This design was run with modified .lib files in place of the original ASAP7 PDK's. Gate delays, capacitances and power were changed (see the excerpt below), so these are not the results of the original ASAP7. The PDK's .lef, .gds and wire RC files are unchanged.

File: src/rtl/vga_pkg.sv
// Shared constants and types for the VGA timing generator and its helpers.
// Defaults describe 640x480@60 with a 25 MHz pixel clock.
package vga_pkg;

    localparam int unsigned CNT_W = 10;
    localparam int unsigned PIX_W = 16;
    localparam int unsigned FC_W  = 16;

    localparam int unsigned DEF_H_ACTIVE = 640;
    localparam int unsigned DEF_H_FP     = 16;
    localparam int unsigned DEF_H_SYNC   = 96;
    localparam int unsigned DEF_H_BP     = 48;
    localparam int unsigned DEF_V_ACTIVE = 480;
    localparam int unsigned DEF_V_FP     = 10;
    localparam int unsigned DEF_V_SYNC   = 2;
    localparam int unsigned DEF_V_BP     = 33;

    // MSB position of each field inside an RGB565 word
    localparam int unsigned RGB_R_MSB = 15;
    localparam int unsigned RGB_G_MSB = 10;
    localparam int unsigned RGB_B_MSB = 4;

    typedef enum logic [1:0] {
        MODE_PASS  = 2'b00,
        MODE_BARS  = 2'b01,
        MODE_SOLID = 2'b10,
        MODE_BLACK = 2'b11
    } mode_e;

endpackage

File: src/rtl/vga_timing_gen_rgb565_unpack.sv
// Combinational RGB565 unpacker: optional byte swap, then keeps the top
// COLOR_BITS of each channel.
module rgb565_unpack
    import vga_pkg::*;
#(
    parameter bit          BYTE_SWAP  = 1'b1,
    parameter int unsigned COLOR_BITS = 4
) (
    input  logic [PIX_W-1:0]      rgb_in,
    output logic [COLOR_BITS-1:0] red_c,
    output logic [COLOR_BITS-1:0] green_c,
    output logic [COLOR_BITS-1:0] blue_c
);

    logic [PIX_W-1:0] p;
    logic             unused_low_bits;

    always_comb begin
        p       = BYTE_SWAP ? {rgb_in[7:0], rgb_in[15:8]} : rgb_in;
        red_c   = p[RGB_R_MSB -: COLOR_BITS];
        green_c = p[RGB_G_MSB -: COLOR_BITS];
        blue_c  = p[RGB_B_MSB -: COLOR_BITS];
    end

    // Low-order channel bits are intentionally dropped when COLOR_BITS < 5.
    assign unused_low_bits = ^p;

endmodule

File: src/rtl/vga_timing_gen.sv
// Programmable VGA timing generator: counters, syncs, data enable, row-buffer
// pacing pulses, frame counter and pixel source selection.
module vga_timing_gen
    import vga_pkg::*;
#(
    parameter int unsigned H_ACTIVE     = DEF_H_ACTIVE,
    parameter int unsigned H_FP         = DEF_H_FP,
    parameter int unsigned H_SYNC       = DEF_H_SYNC,
    parameter int unsigned H_BP         = DEF_H_BP,
    parameter int unsigned V_ACTIVE     = DEF_V_ACTIVE,
    parameter int unsigned V_FP         = DEF_V_FP,
    parameter int unsigned V_SYNC       = DEF_V_SYNC,
    parameter int unsigned V_BP         = DEF_V_BP,
    parameter bit          HSYNC_POL    = 1'b0,
    parameter bit          VSYNC_POL    = 1'b0,
    parameter int unsigned FRAME_LEAD   = 2,
    parameter int unsigned ROW_LEAD_POS = H_ACTIVE - 1,
    parameter int unsigned COLOR_BITS   = 4,
    parameter bit          BYTE_SWAP    = 1'b1
) (
    input  logic                  clk_25M,
    input  logic                  rst_25M,
    input  logic [PIX_W-1:0]      pixel_data,
    input  logic [1:0]            mode,
    input  logic [PIX_W-1:0]      solid_rgb,
    output logic [CNT_W-1:0]      h_counter,
    output logic [CNT_W-1:0]      v_counter,
    output logic                  hsync,
    output logic                  vsync,
    output logic                  de,
    output logic [COLOR_BITS-1:0] red,
    output logic [COLOR_BITS-1:0] green,
    output logic [COLOR_BITS-1:0] blue,
    output logic                  start_frame,
    output logic                  start_row,
    output logic [FC_W-1:0]       frame_count
);

    localparam int unsigned H_TOTAL  = H_ACTIVE + H_FP + H_SYNC + H_BP;
    localparam int unsigned V_TOTAL  = V_ACTIVE + V_FP + V_SYNC + V_BP;
    localparam int unsigned HS_START = H_ACTIVE + H_FP;
    localparam int unsigned HS_END   = HS_START + H_SYNC;
    localparam int unsigned VS_START = V_ACTIVE + V_FP;
    localparam int unsigned VS_END   = VS_START + V_SYNC;
    localparam int unsigned SF_LINE  = V_TOTAL - FRAME_LEAD;
    localparam int unsigned BAR_W    = CNT_W + 3;
    localparam logic [COLOR_BITS-1:0] FULL = '1;

    mode_e mode_q;

    logic                  h_last;
    logic                  v_last;
    logic                  frame_end;
    logic                  de_nx;
    logic                  hsync_nx;
    logic                  vsync_nx;
    logic                  sf_nx;
    logic                  sr_nx;
    logic [2:0]            bar_idx;
    logic [COLOR_BITS-1:0] pass_r, pass_g, pass_b;
    logic [COLOR_BITS-1:0] solid_r, solid_g, solid_b;
    logic [COLOR_BITS-1:0] red_nx, green_nx, blue_nx;

    rgb565_unpack #(
        .BYTE_SWAP  (BYTE_SWAP),
        .COLOR_BITS (COLOR_BITS)
    ) u_unpack_pixel (
        .rgb_in  (pixel_data),
        .red_c   (pass_r),
        .green_c (pass_g),
        .blue_c  (pass_b)
    );

    rgb565_unpack #(
        .BYTE_SWAP  (1'b0),
        .COLOR_BITS (COLOR_BITS)
    ) u_unpack_solid (
        .rgb_in  (solid_rgb),
        .red_c   (solid_r),
        .green_c (solid_g),
        .blue_c  (solid_b)
    );

    // Decode of the current counter position; registered on the next edge.
    always_comb begin
        h_last    = (h_counter == CNT_W'(H_TOTAL - 1));
        v_last    = (v_counter == CNT_W'(V_TOTAL - 1));
        frame_end = h_last && v_last;
        de_nx     = (h_counter < CNT_W'(H_ACTIVE)) && (v_counter < CNT_W'(V_ACTIVE));
        hsync_nx  = (h_counter >= CNT_W'(HS_START) && h_counter < CNT_W'(HS_END))
                    ? HSYNC_POL : ~HSYNC_POL;
        vsync_nx  = (v_counter >= CNT_W'(VS_START) && v_counter < CNT_W'(VS_END))
                    ? VSYNC_POL : ~VSYNC_POL;
        sf_nx     = (h_counter == '0) && (v_counter == CNT_W'(SF_LINE));
        sr_nx     = (h_counter == CNT_W'(ROW_LEAD_POS)) && (v_counter < CNT_W'(V_ACTIVE - 1));
        bar_idx   = 3'({h_counter, 3'b000} / BAR_W'(H_ACTIVE));
    end

    // Pixel source by latched mode; blanking forces black.
    always_comb begin
        red_nx   = '0;
        green_nx = '0;
        blue_nx  = '0;
        if (de_nx) begin
            case (mode_q)
                MODE_PASS: begin
                    red_nx   = pass_r;
                    green_nx = pass_g;
                    blue_nx  = pass_b;
                end
                MODE_BARS: begin
                    red_nx   = bar_idx[2] ? FULL : '0;
                    green_nx = bar_idx[1] ? FULL : '0;
                    blue_nx  = bar_idx[0] ? FULL : '0;
                end
                MODE_SOLID: begin
                    red_nx   = solid_r;
                    green_nx = solid_g;
                    blue_nx  = solid_b;
                end
                default: begin
                    red_nx   = '0;
                    green_nx = '0;
                    blue_nx  = '0;
                end
            endcase
        end
    end

    always_ff @(posedge clk_25M) begin
        if (rst_25M) begin
            h_counter   <= '0;
            v_counter   <= CNT_W'(V_ACTIVE);
            frame_count <= '0;
            mode_q      <= MODE_BLACK;
            hsync       <= ~HSYNC_POL;
            vsync       <= ~VSYNC_POL;
            de          <= 1'b0;
            red         <= '0;
            green       <= '0;
            blue        <= '0;
            start_frame <= 1'b0;
            start_row   <= 1'b0;
        end else begin
            h_counter <= h_last ? '0 : h_counter + CNT_W'(1);
            if (h_last) begin
                v_counter <= v_last ? '0 : v_counter + CNT_W'(1);
            end
            // Mode is only taken at the frame wrap so a frame never tears.
            if (frame_end) begin
                frame_count <= frame_count + FC_W'(1);
                mode_q      <= mode_e'(mode);
            end
            hsync       <= hsync_nx;
            vsync       <= vsync_nx;
            de          <= de_nx;
            red         <= red_nx;
            green       <= green_nx;
            blue        <= blue_nx;
            start_frame <= sf_nx;
            start_row   <= sr_nx;
        end
    end

endmodule

File: config.mk
export PLATFORM = asap7
export DESIGN_NAME = vga_timing_gen
export DESIGN_NICKNAME = d
export VERILOG_FILES = /design/src/rtl/vga_pkg.sv /design/src/rtl/vga_timing_gen_rgb565_unpack.sv /design/src/rtl/vga_timing_gen.sv
export SDC_FILE = /design/constraint.sdc
export NUM_CORES = 1
export LEC_CHECK = 0
export ABC_CLOCK_PERIOD_IN_PS = 363
export BUFFER_PORTS_ARGS = -buffer_cell BUFx2_ASAP7_75t_R
export CORE_UTILIZATION = 50
export CORNER = TC
export CTS_BUF_LIST = BUFx4_ASAP7_75t_R
export DETAILED_ROUTE_END_ITERATION = 8
export GPL_TIMING_DRIVEN = 0
export PLACE_DENSITY = 0.8
export RECOVER_POWER = 50
export SETUP_SLACK_MARGIN = 50.0
export SYNTH_ARGS = -nofsm -noshare
export SYNTH_HDL_FRONTEND = slang
export SYNTH_SLANG_ARGS = --single-unit
export TC_NLDM_LIB_FILES = /design/modified/asap7sc7p5t_AO_RVT_TT_nldm_211120.lib /design/modified/asap7sc7p5t_INVBUF_RVT_TT_nldm_220122.lib /design/modified/asap7sc7p5t_OA_RVT_TT_nldm_211120.lib /design/modified/asap7sc7p5t_SIMPLE_RVT_TT_nldm_211120.lib /design/modified/asap7sc7p5t_SEQ_RVT_TT_nldm_220123.lib
File: constraint.sdc
# times in ps, capacitances in fF
create_clock -name clk_25M -period 363 [get_ports clk_25M]
set_input_delay 18.15 -clock clk_25M [delete_from_list [all_inputs] [get_ports clk_25M]]
set_output_delay 18.15 -clock clk_25M [all_outputs]
set_load 2 [all_outputs]
File: asap7_excerpts/config.mk
# From asap7/config.mk (excerpt)
# The design's config.mk overrides what is set with ?=.
export DONT_USE_CELLS          = *x1p*_ASAP7* *xp*_ASAP7*
export DONT_USE_CELLS          += SDF* ICG*
export IO_PLACER_H             ?= M4
export IO_PLACER_V             ?= M5
export PLACE_DENSITY ?= 0.60
export MIN_ROUTING_LAYER       ?= M2
export MIN_CLK_ROUTING_LAYER   ?= M4
export MAX_ROUTING_LAYER       ?= M7
File: asap7_excerpts/tech.lef
# From asap7/lef/asap7_tech_1x_201209.lef (excerpt)
LAYER M2
  TYPE ROUTING ;
  DIRECTION HORIZONTAL ;
  WIDTH 0.018 ;
  PITCH 0.045 0.036 ;
END M2
LAYER M3
  TYPE ROUTING ;
  DIRECTION VERTICAL ;
  PITCH 0.036 ;
  WIDTH 0.018 ;
END M3
LAYER M4
  TYPE ROUTING ;
  DIRECTION HORIZONTAL ;
  PITCH 0.048 ;
  WIDTH 0.024 ;
END M4
LAYER M5
  TYPE ROUTING ;
  DIRECTION VERTICAL ;
  PITCH 0.048 ;
  WIDTH 0.024 ;
END M5
LAYER M6
  TYPE ROUTING ;
  DIRECTION HORIZONTAL ;
  PITCH 0.064 ;
  WIDTH 0.032 ;
END M6
LAYER M7
  TYPE ROUTING ;
  DIRECTION VERTICAL ;
  PITCH 0.064 ;
  WIDTH 0.032 ;
  TYPE ROUTING ;
  DIRECTION VERTICAL ;
END M7
# From asap7/lef/asap7sc7p5t_28_R_1x_220121a.lef (excerpt)
SITE asap7sc7p5t
  CLASS CORE ;
  SIZE 0.054 BY 0.270 ;
END asap7sc7p5t
File: asap7_excerpts/setRC.tcl
# From asap7/setRC.tcl (excerpt)
# Resistance in kohm and capacitance in fF, per um of wire. Final timing uses extracted values instead.
set_layer_rc -layer M2 -resistance 4.62311E-02 -capacitance 1.84542E-01
set_layer_rc -layer M3 -resistance 3.63251E-02 -capacitance 1.53955E-01
set_layer_rc -layer M4 -resistance 2.03083E-02 -capacitance 1.89434E-01
set_layer_rc -layer M5 -resistance 1.93005E-02 -capacitance 1.71593E-01
set_layer_rc -layer M6 -resistance 1.18619E-02 -capacitance 1.76146E-01
set_layer_rc -layer M7 -resistance 1.25311E-02 -capacitance 1.47030E-01
set_wire_rc -signal -resistance 3.23151E-02 -capacitance 1.73323E-01
set_wire_rc -clock -resistance 5.13971E-02 -capacitance 1.44549E-01
File: asap7_excerpts/modified/cells.lib
/* modified .lib (not the original values) */
/* Excerpt of the modified library that the flow read. It holds, for a selection of cell families,
   the type with the most instances after synthesis of run 1. It also covers part of the worst setup
   path after synthesis of run 1. Some of that path's arcs have their delay table, with only the
   index points near the path's slews and loads. Further tables are examples, with their first few
   index points only. All files have the units and conditions of the first. Everything else is left
   out. */
/* /design/modified/asap7sc7p5t_AO_RVT_TT_nldm_211120.lib (modified) */
library (asap7sc7p5t_AO_RVT_TT_nldm_211120) {
  delay_model : table_lookup;
  capacitive_load_unit (1,ff);
  leakage_power_unit : "1pW";
  time_unit : "1ps";
  voltage_unit : "1V";
  nom_voltage : 0.7;
  lu_table_template (delay_template_7x7_x1) {
    variable_1 : input_net_transition;
    variable_2 : total_output_net_capacitance;
  }
  power_lut_template (power_template_7x7_x1) {
    variable_1 : input_transition_time;
    variable_2 : total_output_net_capacitance;
  }
  cell (AO21x1_ASAP7_75t_R) {
    area : 0.08748;
    leakage_power () {
      value : 94.6397;
    }
    pin (Y) {
      direction : output;
      function : "(A1 * A2) + (B)";
      internal_power () {
        related_pin : "B";
        when : "(!A1 * !A2)";
        rise_power (power_template_7x7_x1) {
          index_1 ("5, 10");
          index_2 ("0.72, 1.44");
          values ( \
            "0.0646861, 0.0672806", \
            "0.0620237, 0.0644717" \
          );
        }
      }
    }
    pin (A1) {
      direction : input;
      capacitance : 0.489302;
    }
    pin (A2) {
      direction : input;
      capacitance : 0.501618;
    }
    pin (B) {
      direction : input;
      capacitance : 0.502249;
    }
  }
  cell (AOI21x1_ASAP7_75t_R) {
    area : 0.11664;
    pin (Y) {
      direction : output;
      function : "(!A1 * !B) + (!A2 * !B)";
      timing () {
        related_pin : "A2";
        timing_sense : negative_unate;
        timing_type : combinational;
        cell_rise (delay_template_7x7_x1) {
          index_1 ("10, 20, 40");
          index_2 ("0.36, 0.72");
          values ( \
            "13.2665, 15.1121", \
            "16.2098, 18.3512", \
            "20.3766, 22.9793" \
          );
        }
      }
    }
    pin (A1) {
      direction : input;
      capacitance : 0.979018;
    }
    pin (A2) {
      direction : input;
      capacitance : 0.847694;
    }
    pin (B) {
      direction : input;
      capacitance : 0.998246;
    }
  }
}
/* /design/modified/asap7sc7p5t_INVBUF_RVT_TT_nldm_220122.lib (modified) */
library (asap7sc7p5t_INVBUF_RVT_TT_nldm_211120) {
  lu_table_template (delay_template_7x7_x1) {
    variable_1 : input_net_transition;
    variable_2 : total_output_net_capacitance;
  }
  power_lut_template (power_template_7x7_x1) {
    variable_1 : input_transition_time;
    variable_2 : total_output_net_capacitance;
  }
  cell (BUFx2_ASAP7_75t_R) {
    area : 0.0729;
    leakage_power () {
      value : 175.99;
    }
    pin (Y) {
      direction : output;
      function : "A";
    }
    pin (A) {
      direction : input;
      capacitance : 0.438109;
    }
  }
  cell (BUFx6f_ASAP7_75t_R) {
    area : 0.1458;
    pin (Y) {
      direction : output;
      function : "A";
      timing () {
        related_pin : "A";
        timing_sense : positive_unate;
        timing_type : combinational;
        cell_fall (delay_template_7x7_x1) {
          index_1 ("10, 20, 40");
          index_2 ("5.76, 11.52");
          values ( \
            "20.7336, 24.6517", \
            "24.4181, 28.3366", \
            "30.7864, 34.841" \
          );
        }
      }
    }
    pin (A) {
      direction : input;
      capacitance : 0.986353;
    }
  }
  cell (INVx1_ASAP7_75t_R) {
    area : 0.04374;
    leakage_power () {
      value : 53.2052;
    }
    pin (Y) {
      direction : output;
      function : "!A";
      timing () {
        related_pin : "A";
        timing_sense : negative_unate;
        timing_type : combinational;
        cell_rise (delay_template_7x7_x1) {
          index_1 ("5, 10");
          index_2 ("0.72, 1.44, 2.88");
          values ( \
            "8.42672, 12.0063, 19.0021", \
            "10.6132, 14.1714, 21.1217" \
          );
        }
      }
      internal_power () {
        related_pin : "A";
        rise_power (power_template_7x7_x1) {
          index_1 ("5, 10");
          index_2 ("0.72, 1.44, 2.88");
          values ( \
            "0.0778086, 0.0798445, 0.0812198", \
            "0.0743917, 0.0763123, 0.0769005" \
          );
        }
      }
    }
    pin (A) {
      direction : input;
      capacitance : 0.440149;
    }
  }
}
/* /design/modified/asap7sc7p5t_OA_RVT_TT_nldm_211120.lib (modified) */
library (asap7sc7p5t_OA_RVT_TT_nldm_211120) {
  lu_table_template (delay_template_7x7_x1) {
    variable_1 : input_net_transition;
    variable_2 : total_output_net_capacitance;
  }
  cell (OAI21x1_ASAP7_75t_R) {
    area : 0.11664;
    leakage_power () {
      value : 221.334;
    }
    pin (Y) {
      direction : output;
      function : "(!A1 * !A2) + (!B)";
      timing () {
        related_pin : "A1";
        timing_sense : negative_unate;
        timing_type : combinational;
        cell_rise (delay_template_7x7_x1) {
          index_1 ("5, 10");
          index_2 ("0.72, 1.44");
          values ( \
            "13.6377, 17.3994", \
            "15.6402, 19.4396" \
          );
        }
      }
    }
    pin (A1) {
      direction : input;
      capacitance : 1.10128;
    }
    pin (A2) {
      direction : input;
      capacitance : 0.942972;
    }
    pin (B) {
      direction : input;
      capacitance : 1.23818;
    }
  }
}
/* /design/modified/asap7sc7p5t_SIMPLE_RVT_TT_nldm_211120.lib (modified) */
library (asap7sc7p5t_SIMPLE_RVT_TT_nldm_211120) {
  lu_table_template (delay_template_7x7_x1) {
    variable_1 : input_net_transition;
    variable_2 : total_output_net_capacitance;
  }
  cell (AND2x2_ASAP7_75t_R) {
    area : 0.08748;
    leakage_power () {
      value : 223.181;
    }
    pin (Y) {
      direction : output;
      function : "(A * B)";
      timing () {
        related_pin : "A";
        timing_sense : positive_unate;
        timing_type : combinational;
        cell_rise (delay_template_7x7_x1) {
          index_1 ("5, 10, 20");
          index_2 ("1.44, 2.88, 5.76");
          values ( \
            "19.033, 22.5426, 28.6403", \
            "20.2194, 23.7184, 29.8396", \
            "22.4805, 25.9736, 32.0792" \
          );
        }
      }
    }
    pin (A) {
      direction : input;
      capacitance : 0.463993;
    }
    pin (B) {
      direction : input;
      capacitance : 0.505269;
    }
  }
  cell (MAJx2_ASAP7_75t_R) {
    area : 0.13122;
    leakage_power () {
      value : 173.044;
    }
    pin (Y) {
      direction : output;
      function : "(A * B) + (A * C) + (B * C)";
      timing () {
        related_pin : "A";
        timing_sense : positive_unate;
        timing_type : combinational;
        cell_rise (delay_template_7x7_x1) {
          index_1 ("5, 10, 20");
          index_2 ("1.44, 2.88, 5.76");
          values ( \
            "23.551, 27.7301, 34.8258", \
            "25.1542, 29.3249, 36.4203", \
            "28.6696, 32.824, 39.9185" \
          );
        }
      }
    }
    pin (A) {
      direction : input;
      capacitance : 0.579689;
    }
    pin (B) {
      direction : input;
      capacitance : 1.09388;
    }
    pin (C) {
      direction : input;
      capacitance : 0.93024;
    }
  }
  cell (NAND2x1_ASAP7_75t_R) {
    area : 0.08748;
    leakage_power () {
      value : 104.921;
    }
    pin (Y) {
      direction : output;
      function : "(!A) + (!B)";
      timing () {
        related_pin : "A";
        timing_sense : negative_unate;
        timing_type : combinational;
        cell_rise (delay_template_7x7_x1) {
          index_1 ("5, 10, 20");
          index_2 ("0.72, 1.44");
          values ( \
            "11.5186, 14.8088", \
            "13.4227, 16.8209", \
            "17.4833, 20.8175" \
          );
        }
      }
    }
    pin (A) {
      direction : input;
      capacitance : 0.762441;
    }
    pin (B) {
      direction : input;
      capacitance : 0.762555;
    }
  }
  cell (NOR2x1_ASAP7_75t_R) {
    area : 0.08748;
    leakage_power () {
      value : 88.6278;
    }
    pin (Y) {
      direction : output;
      function : "(!A * !B)";
      timing () {
        related_pin : "A";
        timing_sense : negative_unate;
        timing_type : combinational;
        cell_rise (delay_template_7x7_x1) {
          index_1 ("5, 10");
          index_2 ("0.72, 1.44, 2.88");
          values ( \
            "9.97086, 12.985, 18.923", \
            "11.5862, 14.6242, 20.593" \
          );
        }
      }
    }
    pin (A) {
      direction : input;
      capacitance : 1.02139;
    }
    pin (B) {
      direction : input;
      capacitance : 1.03752;
    }
  }
  cell (OR5x1_ASAP7_75t_R) {
    area : 0.11664;
    leakage_power () {
      value : 59.9212;
    }
    pin (Y) {
      direction : output;
      function : "(A) + (B) + (C) + (D) + (E)";
      timing () {
        related_pin : "D";
        timing_sense : positive_unate;
        timing_type : combinational;
        cell_fall (delay_template_7x7_x1) {
          index_1 ("10, 20, 40, 80");
          index_2 ("1.44, 2.88, 5.76");
          values ( \
            "57.4213, 65.6908, 79.2293", \
            "59.7048, 68.0027, 81.5208", \
            "63.766, 72.0396, 85.5594", \
            "70.1228, 78.5882, 92.2589" \
          );
        }
      }
      timing () {
        related_pin : "E";
        timing_sense : positive_unate;
        timing_type : combinational;
        cell_fall (delay_template_7x7_x1) {
          index_1 ("5, 10, 20, 40");
          index_2 ("0.72, 1.44, 2.88, 5.76");
          values ( \
            "51.7881, 56.9838, 65.242, 78.7685", \
            "53.0443, 58.1981, 66.5041, 80.0258", \
            "55.1929, 60.3526, 68.6517, 82.1713", \
            "58.8758, 64.0511, 72.3385, 85.8564" \
          );
        }
      }
    }
    pin (A) {
      direction : input;
      capacitance : 0.428829;
    }
    pin (B) {
      direction : input;
      capacitance : 0.389824;
    }
    pin (C) {
      direction : input;
      capacitance : 0.388445;
    }
    pin (D) {
      direction : input;
      capacitance : 0.388968;
    }
    pin (E) {
      direction : input;
      capacitance : 0.419934;
    }
  }
  cell (XNOR2x2_ASAP7_75t_R) {
    area : 0.16038;
    leakage_power () {
      value : 241.268;
    }
    pin (Y) {
      direction : output;
      function : "(A * B) + (!A * !B)";
      timing () {
        related_pin : "A";
        timing_sense : positive_unate;
        timing_type : combinational;
        when : "B";
        cell_rise (delay_template_7x7_x1) {
          index_1 ("5, 10");
          index_2 ("1.44, 2.88");
          values ( \
            "35.5271, 41.5228", \
            "37.4003, 43.3952" \
          );
        }
      }
    }
    pin (A) {
      direction : input;
      capacitance : 0.992108;
    }
    pin (B) {
      direction : input;
      capacitance : 0.959155;
    }
  }
}
/* /design/modified/asap7sc7p5t_SEQ_RVT_TT_nldm_220123.lib (modified) */
library (asap7sc7p5t_SEQ_RVT_TT_nldm_220123) {
  lu_table_template (delay_template_7x7) {
    variable_1 : input_net_transition;
    variable_2 : total_output_net_capacitance;
  }
  power_lut_template (passive_power_template_7x1) {
    variable_1 : input_transition_time;
  }
  cell (DFFHQNx1_ASAP7_75t_R) {
    area : 0.2916;
    leakage_power () {
      value : 335.416;
    }
    pin (QN) {
      direction : output;
      function : "IQN";
      timing () {
        related_pin : "CLK";
        timing_sense : non_unate;
        timing_type : rising_edge;
        cell_fall (delay_template_7x7) {
          index_1 ("5, 10");
          index_2 ("0.72, 1.44, 2.88");
          values ( \
            "56.2917, 62.7801, 73.0917", \
            "58.4478, 64.9345, 75.247" \
          );
        }
      }
    }
    pin (CLK) {
      direction : input;
      capacitance : 0.356052;
      internal_power () {
        when : "(!D * !QN)";
        fall_power (passive_power_template_7x1) {
          index_1 ("5, 10");
          values ( \
            "0.401686, 0.399284" \
          );
        }
      }
    }
    pin (D) {
      direction : input;
      capacitance : 0.419117;
    }
    ff (IQN,IQNN) {
      clocked_on : "CLK";
      next_state : "!D";
    }
  }
}
# results with the modified .lib
; Use of the excerpt's cells after synthesis of run 1
[synth_cell_usage]
columns = cell_type, count, total_area_um2
row1 = INVx1, 58, 2.537
row2 = DFFHQNx1, 55, 16.038
row3 = AO21x1, 34, 2.974
row4 = AND2x2, 28, 2.449
row5 = BUFx2, 21, 1.531
row6 = NAND2x1, 19, 1.662
row7 = OR5x1, 15, 1.750
row8 = XNOR2x2, 10, 1.604
row9 = OAI21x1, 8, 0.933
row10 = NOR2x1, 5, 0.437
row11 = MAJx2, 2, 0.262
row12 = BUFx6f, 1, 0.146
row13 = AOI21x1, 1, 0.117
row14 = types not in the excerpt (14), 91, 9.390
row15 = all cells, 348, 41.830

; Worst setup path after synthesis of run 1, arc by arc
; Ideal clock, no wire load.
[synth_launch]
path_kind = flip-flop to flip-flop
launch_clock_arrival_ps = 0.0
[synth_path_arcs]
columns = cell_type, arc, edges, in_slew_ps, fanout, load_fF, cell_delay_ps, t_out_ps
row1 = DFFHQNx1, CLK to QN, rise to fall, 0.0, 1, 0.99, 56.5, 56.5
row2 = BUFx6f, A to Y, fall to fall, 26.1, 9, 5.98, 26.5, 83.0
row3 = OR5x1, E to Y, fall to fall, 12.4, 5, 2.56, 65.2, 148.2
row4 = OR5x1, D to Y, fall to fall, 33.7, 7, 3.13, 71.9, 220.1
row5 = OR3x1, A to Y, fall to fall, 37.9, 7, 4.08, 55.2, 275.4
row6 = OR5x1, E to Y, fall to fall, 38.8, 2, 1.37, 63.3, 338.7
row7 = AOI21x1, A2 to Y, fall to rise, 24.2, 1, 0.42, 17.5, 356.1
[synth_path_end]
arrival_time_ps = 356.1
required_time_ps = 336.4
path_slack_ps = -19.7

# results with the modified .lib
==> reports/results.ini, run 1 <==
[outcome]
status=finished with violations
violations=negative setup slack

[finish]
drive_above_1_share_pct=43.38
diodes=0
fin_area_um2=52.98
syn_to_final_growth_pct=26.66
final_nets=496
n_fill_cell=442

[place]
dp_slack_ps=-31.57
gp_congestion=0.5492
dp_hpwl_um=659.1
io_buffers=79
placed_cell_area_um2=49.60

[global_routing]
track_usage_pct=8.429
grt_max_degree=18
grt-ovfl-total=0
grt_pass1_wl_mm=1.385
grt_pass1_vias=3105

[drt]
totalWireLength_um=880
antenna_left=0
m2_length_um=337
drtPass1Iterations=2
wl_m4_um=92
vias=3384
drt-wirelength-per-cell_um=1.670
drt_iter0_drc=82
route.detailed.drc=0
avgViaCountPerCell=6.421
m3_wirelength_um=423

[worst_setup_path]
worstReg2RegStart=h_counter[2]
worstSetupEndpointType=flop
critPathMaxFanout=5
critPathArrivalTime_ps=418
critPathKind=reg2reg
crit_required_ps=413
critPathLaunch=h_counter[2]
cp-start-kind=flop

[clock_tree]
cts_buffers=5
cts_tree=built
clk_latency_ps=61
clockRootBuffer=BUFx4
htree_levels=2
clk_path_buf_depth=2
clk_transition_reported_paths_ps=28
clkSinkCount=55

[yosys]
synth_compound_area_share_pct=13.98
synth_fp_nets=384
ys_ff_latch=55
synth_comb_area_leader=simple AND/OR/NAND/NOR gates
synth_cells=348
synthSimpleGateAreaFrac_pct=31.09
syn_avg_cell_area_um2=0.1202
ys_warn_count=1
synthXorXnorAreaFrac_pct=5.891
yosysTopAreaCell=DFFHQNx1
yosysUniqueCellTypes=27
synth_area_leaders=DFFHQNx1, AO21x1, INVx1, AND2x2, AND3x1
synthAdderAreaFrac_pct=0.6274
synth_top_area_share_pct=38.34
syn_area_um2=41.83
yosysSeqAreaShare_pct=38.34

[timing]
tightest_slew_ps=82.25
timing.final.max_slew_violations=0
fmax_mhz=2718
fin_ws_ps=-4.853
fin_crit_ps=367.9
slew_headroom_pct=74.30
finalCritPeriodShare_pct=101.3
fin_tns_setup_ps=-7.922
hold_viol=0
finalSetupViolations=4
fin_skew_ps=4.572
rsz0062_at_grt=true

[floorplan]
die_h_um=11.15
core_area_um2=80.83
die_x_um=11.15
die_area_um2=124.2
initial_utilization_pct=51.75
fp-row-count=33
num_io_pins=89

[power]
vdd_drop_max_v=0.001571
p_total_mw=0.2125
p_leak_nw=71.99
power_density_mw_per_mm2=4010

[min_path]
hold_path_class=in2reg
min-delay-start=mode[1]

[flow_run]
maxCapViolations=0

## critical path, cell delays in order, from the launching register on
cell and delay, ps:
DFFHQNx1 79, OR5x1 66, BUFx3 25, OR4x1 48, OR5x1 67, XNOR2x2 54
AND2x2 20
## per-stage QoR
stage | hold WS [ps] | instances | util (%)
floorplan | 42.85 | 348 | -
global placement | 49.38 | 493 | 61.36
detailed placement | 50.05 | 493 | 61.36
CTS | 3.330 | 515 | 64.05
global route | 2.003 | 527 | 65.55
finish | 2.924 | 527 | 65.55
## layer usage
layer  global-route usage (%)  up-vias  share of wire (%)
M1                          -     1384                  -
M3                      17.13      220                 48
M7                          0        -                  0
M6                          0        0                  0
M5                      2.205        0                3.1
M4                      2.743       38                 10
M2                      18.78     1742                 38
## cell type report
type	instances	area (um2)	share of cell area, %
clock buffer	5	0.5103	0.9631
buffer	22	1.910	3.605
clock inverter	3	0.2479	0.4678
sequential	55	16.05	30.30
inverter	58	2.552	4.816
timing repair buffer	105	8.077	15.24
tap	66	1.925	3.632
multi-input combinational	213	21.71	40.97
## Yosys cell counts (all sizes together)
library cell	n
AOI21	1
AND3	25
AO221	1
NOR2	5
AND4	5
AND2	28
XOR2	1
NOR3	1
OR4	14
OA211	7
OR2	11
OR3	14
INV	58
MAJ	2
AO21	34
OAI21	8
AO22	4
NAND2	19
OA21	1
AO31	1
XNOR2	14
OR5	15
AND5	2
BUF	22
DFFHQN	55
## cells in the final DEF, fill, tap and decap left out, types with 6 or more instances in the layout
cell type	synthesis	layout
AO21x1	34	34
OAI21x1	8	8
NAND2x1	19	18
OR5x1	15	15
DFFHQNx1	55	54
BUFx6f	1	6
AND3x1	25	25
XNOR2x2	10	10
BUFx3	0	20
OA211x2	7	7
OR2x2	11	11
BUFx2	21	101
OR4x1	14	14
AND2x2	28	27
OR3x1	14	13
INVx1	58	57
## final timing paths
check	slack, ps	cells after the start	end
worst min-delay path	3	3	mode_q[1]
worst max-delay path	-5	6	frame_count[2]
worst min register to register	71	1	frame_count[4]
worst max register to register	-5	6	frame_count[2]
## registers in the layout, summed over array words and instances, names as in the netlist, 2 cells and up
signal       count
frame_count     16
h_counter       10
v_counter       10
blue             4
green            4
red              4
mode_q           2
## where the power goes
part           internal, mW  switching [mW]
clock network        0.0236          0.0492
logic               0.00720         0.00682
registers             0.125        0.000461
total                 0.156          0.0565
## timing repair
item / CTS / global route
pin swaps: 14 / 17
resized for setup: 6 / 4
setup buffers: 12 / 12
hold endpoints to repair: 6 / 0
endpoints found under the setup margin: 36 / 37
hold buffers: 2 / 0
## kinds of logic after synthesis
family,Yosys count
and+or+nand+nor,139
buffers and inverters,80
AOI/OAI and AO/OA,57
DFF,55
xor gates and xnor gates,15
adders and majority gates,2
(Power assumes the default switching activity.)
==> run 2, diff against run 1 <==
Settings changed: CORE_ASPECT_RATIO set to 1.25.
# results with the modified .lib
==> reports/results.ini, run 2 (same netlist as run 1, synthesis figures left out) <==
[place]
placedCellCount=501  ; was 493
gp_congestion=0.5354  ; was 0.5492
dp_hpwl_um=662.8  ; was 659.1 um
io_buffers=79  ; unchanged
placed_cell_area_um2=49.83  ; was 49.60 um2

[clock_tree]
htree_levels=2  ; unchanged
clk_latency_ps=58  ; was 61 ps
cts_tree=built  ; unchanged
clk_transition_reported_paths_ps=25  ; was 28 ps
clockRootBuffer=BUFx4  ; unchanged
clk_path_buf_depth=2  ; unchanged
cts_buffers=5  ; unchanged
clkSinkCount=55  ; unchanged

[global_routing]
grt_max_degree=16  ; was 18
grt_pass1_vias=3213  ; was 3,105
grt-ovfl-total=0  ; unchanged
grt_pass1_wl_mm=1.442  ; was 1.385 mm
track_usage_pct=8.864  ; was 8.429%

[worst_setup_path]
r2r_end=frame_count[2]  ; unchanged
reg2reg_slack_ps=-10  ; was -5 ps
crit_required_ps=412  ; was 413 ps
path_buf_inv=2  ; was 1
critPathKind=reg2reg  ; unchanged
crit_path_max_incr_delay_ps=67  ; was 79 ps
critPathMaxFanout=5  ; unchanged
slowest_stage=DFFHQNx1  ; unchanged
critPathArrivalTime_ps=422  ; was 418 ps
crit_family=simple AND/OR/NAND/NOR gates  ; unchanged
reg2reg_depth=7  ; was 6
cp-start-kind=flop  ; unchanged
worstReg2RegStart=h_counter[4]  ; was h_counter[2]
worstSetupEndpointType=flop  ; unchanged
cp_cell_sequence=BUFx6f > OR5x1 > BUFx3 > OR4x1 > OR5x1 > XNOR2x2 > AND2x2  ; was OR5x1 > BUFx3 > OR4x1 > OR5x1 > XNOR2x2 > AND2x2
crit_top_cell=OR5x1  ; unchanged

[finish]
final_nets=498  ; was 496
layout_commonest_cell=BUFx2  ; unchanged
final_cell_mix=BUFx2, INVx1, DFFHQNx1  ; unchanged
n_fill_cell=429  ; was 442
diodes=0  ; unchanged
syn_to_final_growth_pct=28.13  ; was 26.66%
final-seq-area_um2=16.05  ; unchanged
fin_area_um2=53.60  ; was 52.98 um2
regMostFlops=frame_count  ; unchanged
multi_input_area_um2=21.86  ; was 21.71 um2
largest_register_ffs=16  ; unchanged
finish.utilization_pct=65.80  ; was 65.55%
fin_cells=536  ; was 527
reg_top3=frame_count: 16 flops, h_counter: 10 flops, v_counter: 10 flops  ; unchanged
drive_above_1_share_pct=43.72  ; was 43.38%

[min_path]
hold_path_class=in2reg  ; unchanged
holdPathStages=3  ; unchanged
whs_endpoint=mode_q[1]  ; unchanged
min-delay-start=mode[1]  ; unchanged

[timing]
whs_ps=4.950  ; was 2.924 ps
fmax_mhz=2682  ; was 2718 MHz
slew_headroom_pct=74.23  ; was 74.30%
hold_viol=0  ; unchanged
fin_crit_ps=372.9  ; was 367.9 ps
finalSetupViolations=13  ; was 4
timing.final.max_slew_violations=0  ; unchanged
tightest_slew_ps=82.46  ; was 82.25 ps
finalCritPeriodShare_pct=102.7  ; was 101.3%
fin_skew_ps=3.156  ; was 4.572 ps
fin_ws_ps=-9.912  ; was -4.853 ps
rsz0062_at_grt=true  ; unchanged

[flow_run]
maxCapViolations=0  ; unchanged

[power]
p_total_mw=0.2061  ; was 0.2125 mW
vdd_drop_max_v=0.001272  ; was 0.001571 V
p_leak_nw=73.50  ; was 71.99 nW
power_density_mw_per_mm2=3846  ; was 4010 mW/mm2

[floorplan]
die_x_um=10.18  ; was 11.15 um
die_h_um=12.23  ; was 11.15 um
core_area_um2=81.46  ; was 80.83 um2
initial_utilization_pct=51.35  ; was 51.75%
num_io_pins=89  ; unchanged
fp-row-count=37  ; was 33
die_area_um2=124.5  ; was 124.2 um2

[outcome]
violations=negative setup slack  ; unchanged
status=finished with violations  ; unchanged

[drt]
totalWireLength_um=892  ; was 880 um
antenna_left=0  ; unchanged
route.detailed.drc=0  ; unchanged
m2_length_um=308  ; was 337 um
avgViaCountPerCell=6.222  ; was 6.421
drt_iter0_drc=62  ; was 82
drtPass1Iterations=3  ; was 2
wl_m4_um=101  ; was 92 um
vias=3335  ; was 3,384
drt-wirelength-per-cell_um=1.664  ; was 1.670 um
m3_wirelength_um=452  ; was 423 um

## run 2: cell types whose count changed in the layout (fill, tap and decap cells not counted), sizes merged
| cell | before | now |
|---|---|---|
| BUF | 132 | 134 |
| INV | 61 | 60 |
## run 2: worst max-delay path by stage
stage | depth (start not counted) | from | to
3_5_place_dp | 6 | h_counter[4] | frame_count[4]
4_1_cts | 7 | h_counter[4] | frame_count[9]
2_1_floorplan | 6 | h_counter[4] | frame_count[4]
3_3_place_gp | 6 | h_counter[4] | frame_count[4]
6_report | 7 | h_counter[4] | frame_count[2]
5_1_grt | 7 | h_counter[4] | frame_count[2]
## run 2: cell type report
cell class                      instances  area share (%)
Buffer                                 22           3.482
Clock inverter                          2          0.2176
Timing Repair Buffer                  107           15.83
Clock buffer                            5          0.9521
Sequential cell                        55           29.95
Tap cell                               74           4.026
Inverter                               58           4.761
Multi-Input combinational cell        213           40.78
## run 2: worst register-to-register path: stages (launching register included)
cell      delay, ps
DFFHQNx1         67
BUFx6f           23
OR5x1            59
BUFx3            28
OR4x1            49
OR5x1            64
XNOR2x2          53
AND2x2           20
## run 2: layer usage
layer | part of all wire (%) | vias to the layer above | GRT usage (%)
M1 | - | 1386 | -
M2 | 35 | 1743 | 17.85
M3 | 51 | 172 | 18.82
M4 | 11 | 34 | 3.489
M5 | 3.4 | 0 | 2.955
M6 | 0 | 0 | 0
M7 | 0 | - | 0
## run 2: stage by stage
stage | setup slack [ps] | setup TNS, ps
6_report | -9.912 | -53.57
4_1_cts | -9.441 | -66.82
5_1_grt | -16.75 | -179.1
3_5_place_dp | -35.06 | -276.7
3_3_place_gp | -31.72 | -237.7
2_1_floorplan | -1.124 | -3.024
## run 2: where the power goes
group | switching (mW) | internal [mW]
Combinational | 0.00681 | 0.00734
Sequential | 0.000391 | 0.125
Clock | 0.0441 | 0.0222
## run 2: timing repair
action / 4_1_cts / 5_1_grt
pin swaps: 18 / 15
setup buffers: 18 / 8
hold buffers: 2 / 0
hold endpoints to repair: 6 / 0
gates resized for setup: 15 / 4
setup endpoints to repair: 36 / 39
==> run 3, diff against run 2 <==
Settings changed: ABC_AREA set to 1, HOLD_SLACK_MARGIN set to 10.0, PLACE_DENSITY 0.8 to 0.79, TNS_END_PERCENT set to 30.
# results with the modified .lib
==> reports/results.ini, run 3 <==
[outcome]
status=complete, no violations  ; was finished with violations

[timing]
fin_crit_ps=331.9  ; was 372.9 ps
hold_viol=0  ; unchanged
timing.final.max_slew_violations=0  ; unchanged
fmax_mhz=3013  ; was 2682 MHz
fin_ws_ps=31.10  ; was -9.912 ps
finalSetupViolations=0  ; was 13
slew_headroom_pct=76.20  ; was 74.23%
fin_tns_setup_ps=0  ; was -53.57 ps
fin_skew_ps=3.703  ; was 3.156 ps
whs_ps=12.63  ; was 4.950 ps
rsz0062_at_grt=true  ; unchanged
finalCritPeriodShare_pct=91.43  ; was 102.7%
tightest_slew_ps=76.15  ; was 82.46 ps

[finish]
multi_input_area_um2=24.54  ; was 21.86 um2
layout_commonest_cell=BUFx2  ; unchanged
final-seq-area_um2=16.04  ; was 16.05 um2
reg_top3=frame_count: 16 flops, h_counter: 10 flops, v_counter: 10 flops  ; unchanged
fin_area_um2=60.32  ; was 53.60 um2
n_fill_cell=472  ; was 429
largest_register_ffs=16  ; unchanged
regMostFlops=frame_count  ; unchanged
syn_to_final_growth_pct=31.63  ; was 28.13%
drive_above_1_share_pct=45.92  ; was 43.72%
final_cell_mix=BUFx2, INVx1, DFFHQNx1  ; unchanged
diodes=0  ; unchanged
final_nets=562  ; was 498

[floorplan]
core_area_um2=89.84  ; was 81.46 um2
initial_utilization_pct=51.01  ; was 51.35%
die_area_um2=134.2  ; was 124.5 um2
die_x_um=10.56  ; was 10.18 um
fp-row-count=39  ; was 37
num_io_pins=89  ; unchanged
die_h_um=12.70  ; was 12.23 um

[place]
dp_hpwl_um=660.2  ; was 662.8 um
dp_slack_ps=24.04  ; was -35.06 ps
gp_congestion=0.5477  ; was 0.5354
io_buffers=80  ; was 79
placed_cell_area_um2=54.08  ; was 49.83 um2

[clock_tree]
htree_levels=2  ; unchanged
clk_path_buf_depth=2  ; unchanged
clockRootBuffer=BUFx4  ; unchanged
clk_latency_ps=60  ; was 58 ps
cts_buffers=5  ; unchanged
clk_transition_reported_paths_ps=27  ; was 25 ps
clkSinkCount=55  ; unchanged
cts_tree=built  ; unchanged

[power]
p_leak_nw=80.19  ; was 73.50 nW
vdd_drop_max_v=0.001571  ; was 0.001272 V
switching_share_pct=26.73  ; was 24.87%
sequentialPowerShare_pct=58.0  ; was 61.0%
intPower_mw=0.1588  ; was 0.1548 mW
combPwrFrac_pct=9.4  ; was 6.9%
power_density_mw_per_mm2=3595  ; was 3846 mW/mm2
p_clk_share_pct=32.6  ; was 32.1%
switching_power_mw=0.05796  ; was 0.05128 mW

[worst_setup_path]
worstSetupEndpointType=flop  ; unchanged
critPathLaunch=h_counter[1]  ; was h_counter[4]
worstReg2RegStart=h_counter[1]  ; was h_counter[4]
critPathMaxFanout=10  ; was 5
critPathArrivalTime_ps=378  ; was 422 ps
crit_required_ps=409  ; was 412 ps
critPathKind=reg2reg  ; unchanged
cp-start-kind=flop  ; unchanged

[drt]
antenna_left=0  ; unchanged
route.detailed.drc=0  ; unchanged
drt-wirelength-per-cell_um=1.595  ; was 1.664 um
m2_length_um=341  ; was 308 um
wl_m4_um=83  ; was 101 um
drt_iter0_drc=55  ; was 62
avgViaCountPerCell=5.848  ; was 6.222
drtPass1Iterations=2  ; was 3
vias=3538  ; was 3,335
m3_wirelength_um=514  ; was 452 um
totalWireLength_um=965  ; was 892 um

[flow_run]
maxCapViolations=0  ; unchanged

[min_path]
hold_path_class=in2reg  ; unchanged
min-delay-start=rst_25M  ; was mode[1]

[yosys]
synth_common_cells=DFFHQNx1, INVx1, NOR2x1  ; was INVx1, DFFHQNx1, AO21x1
synth_top_area_share_pct=35.00  ; was 38.34%
yosysSeqAreaShare_pct=35.00  ; was 38.34%
synth_cells=365  ; was 348
yosysTopAreaCell=DFFHQNx1  ; unchanged
ys_warn_count=1  ; unchanged
synth_fp_nets=401  ; was 384
synth_top_flop_cell=DFFHQNx1  ; unchanged
syn_area_um2=45.83  ; was 41.83 um2
yosysUniqueCellTypes=35  ; was 27
syn_avg_cell_area_um2=0.1255  ; was 0.1202 um2
ys_ff_latch=55  ; unchanged
synth_area_leaders=DFFHQNx1, NOR2x1, AOI21x1, INVx1, NAND2x1  ; was DFFHQNx1, AO21x1, INVx1, AND2x2, AND3x1
yosysMostFrequentCell=DFFHQNx1  ; was INVx1
async_reset_ff_share_pct=0  ; unchanged

[global_routing]
grt_pass1_vias=3340  ; was 3,213
track_usage_pct=8.865  ; was 8.864%
grt_max_degree=17  ; was 16
grt_pass1_wl_mm=1.544  ; was 1.442 mm
grt-ovfl-total=0  ; unchanged

## run 3: cell count changes after synthesis, moves of 10 or more
cell     before  now
BUFx2        21    5
NAND2x2       0   11
OR2x2        11    0
NOR2x1        5   37
AND2x2       28   16
OR5x1        15    0
AOI22x1       0   12
XOR2x2        1   11
OR4x1        14    2
AOI21x1       1   24
AO21x1       34   20
## run 3: worst paths after layout
| check | depth (start not counted) | to | slack (ps) |
|---|---|---|---|
| worst max-delay path | 10 | v_counter[2] | 31 |
| worst min-delay path | 4 | v_counter[0] | 13 |
| worst max register to register | 10 | v_counter[2] | 31 |
| worst min register to register | 1 | frame_count[0] | 72 |
## run 3: power by group through the flow
stage                     clock, mW  sequential, mW  combinational (mW)
after floorplan                   0           0.131             0.00604
after global placement            0           0.132              0.0128
after detailed placement          0           0.132              0.0129
after CTS                    0.0713           0.126              0.0202
after global routing         0.0771           0.126              0.0215
final                        0.0707           0.126              0.0205
## run 3: stage by stage
stage | power [mW] | instances | util (%)
after floorplan | 0.1375 | 365 | -
after global placement | 0.1443 | 523 | 60.19
after detailed placement | 0.1445 | 523 | 60.19
after CTS | 0.2172 | 595 | 66.50
after global routing | 0.2243 | 605 | 67.14
final | 0.2169 | 605 | 67.14
## run 3: cell families after synthesis
kind of cell | synth area share [%]
AOI/OAI and AO/OA | 17.98
buffers and inverters | 11.52
DFF | 35.00
and+or+nand+nor | 31.31
xor gates and xnor gates | 4.200
## run 3: what timing repair did
| item | CTS | global route |
|---|---|---|
| gates cloned | 0 | 1 |
| hold buffers | 51 | 0 |
| resized for setup | 5 | 4 |
| pin swaps | 8 | 10 |
| setup endpoints to repair | 42 | 35 |
| setup buffers | 13 | 9 |
| endpoints found under the hold margin | 17 | 0 |
## run 3: critical path, stage by stage (launching register included)
cell,delay [ps]
DFFHQNx1,82
NOR2x2,16
AND3x1,37
NAND2x2,19
NOR2x2,13
AND4x1,30
BUFx6f,22
BUFx3,19
BUFx6f,21
AO21x1,26
AND4x1,29
## run 3: cell type report
class,instances,area share [%]
well taps,78,3.771
flip-flops and latches,55,26.59
plain buffers,17,3.142
clock inverters,3,0.3384
repair buffers,154,19.24
inverters,66,5.390
clock buffers,5,0.8460
multi-input cells,227,40.68
## run 3: per-layer routing
layer	up-vias	global-route usage [%]	part of all wire (%)
M7	-	0	0
M2	1833	17.48	35
M3	176	20.17	53
M4	33	2.754	8.6
M6	0	0	0
M1	1496	-	-
M5	0	2.245	2.6
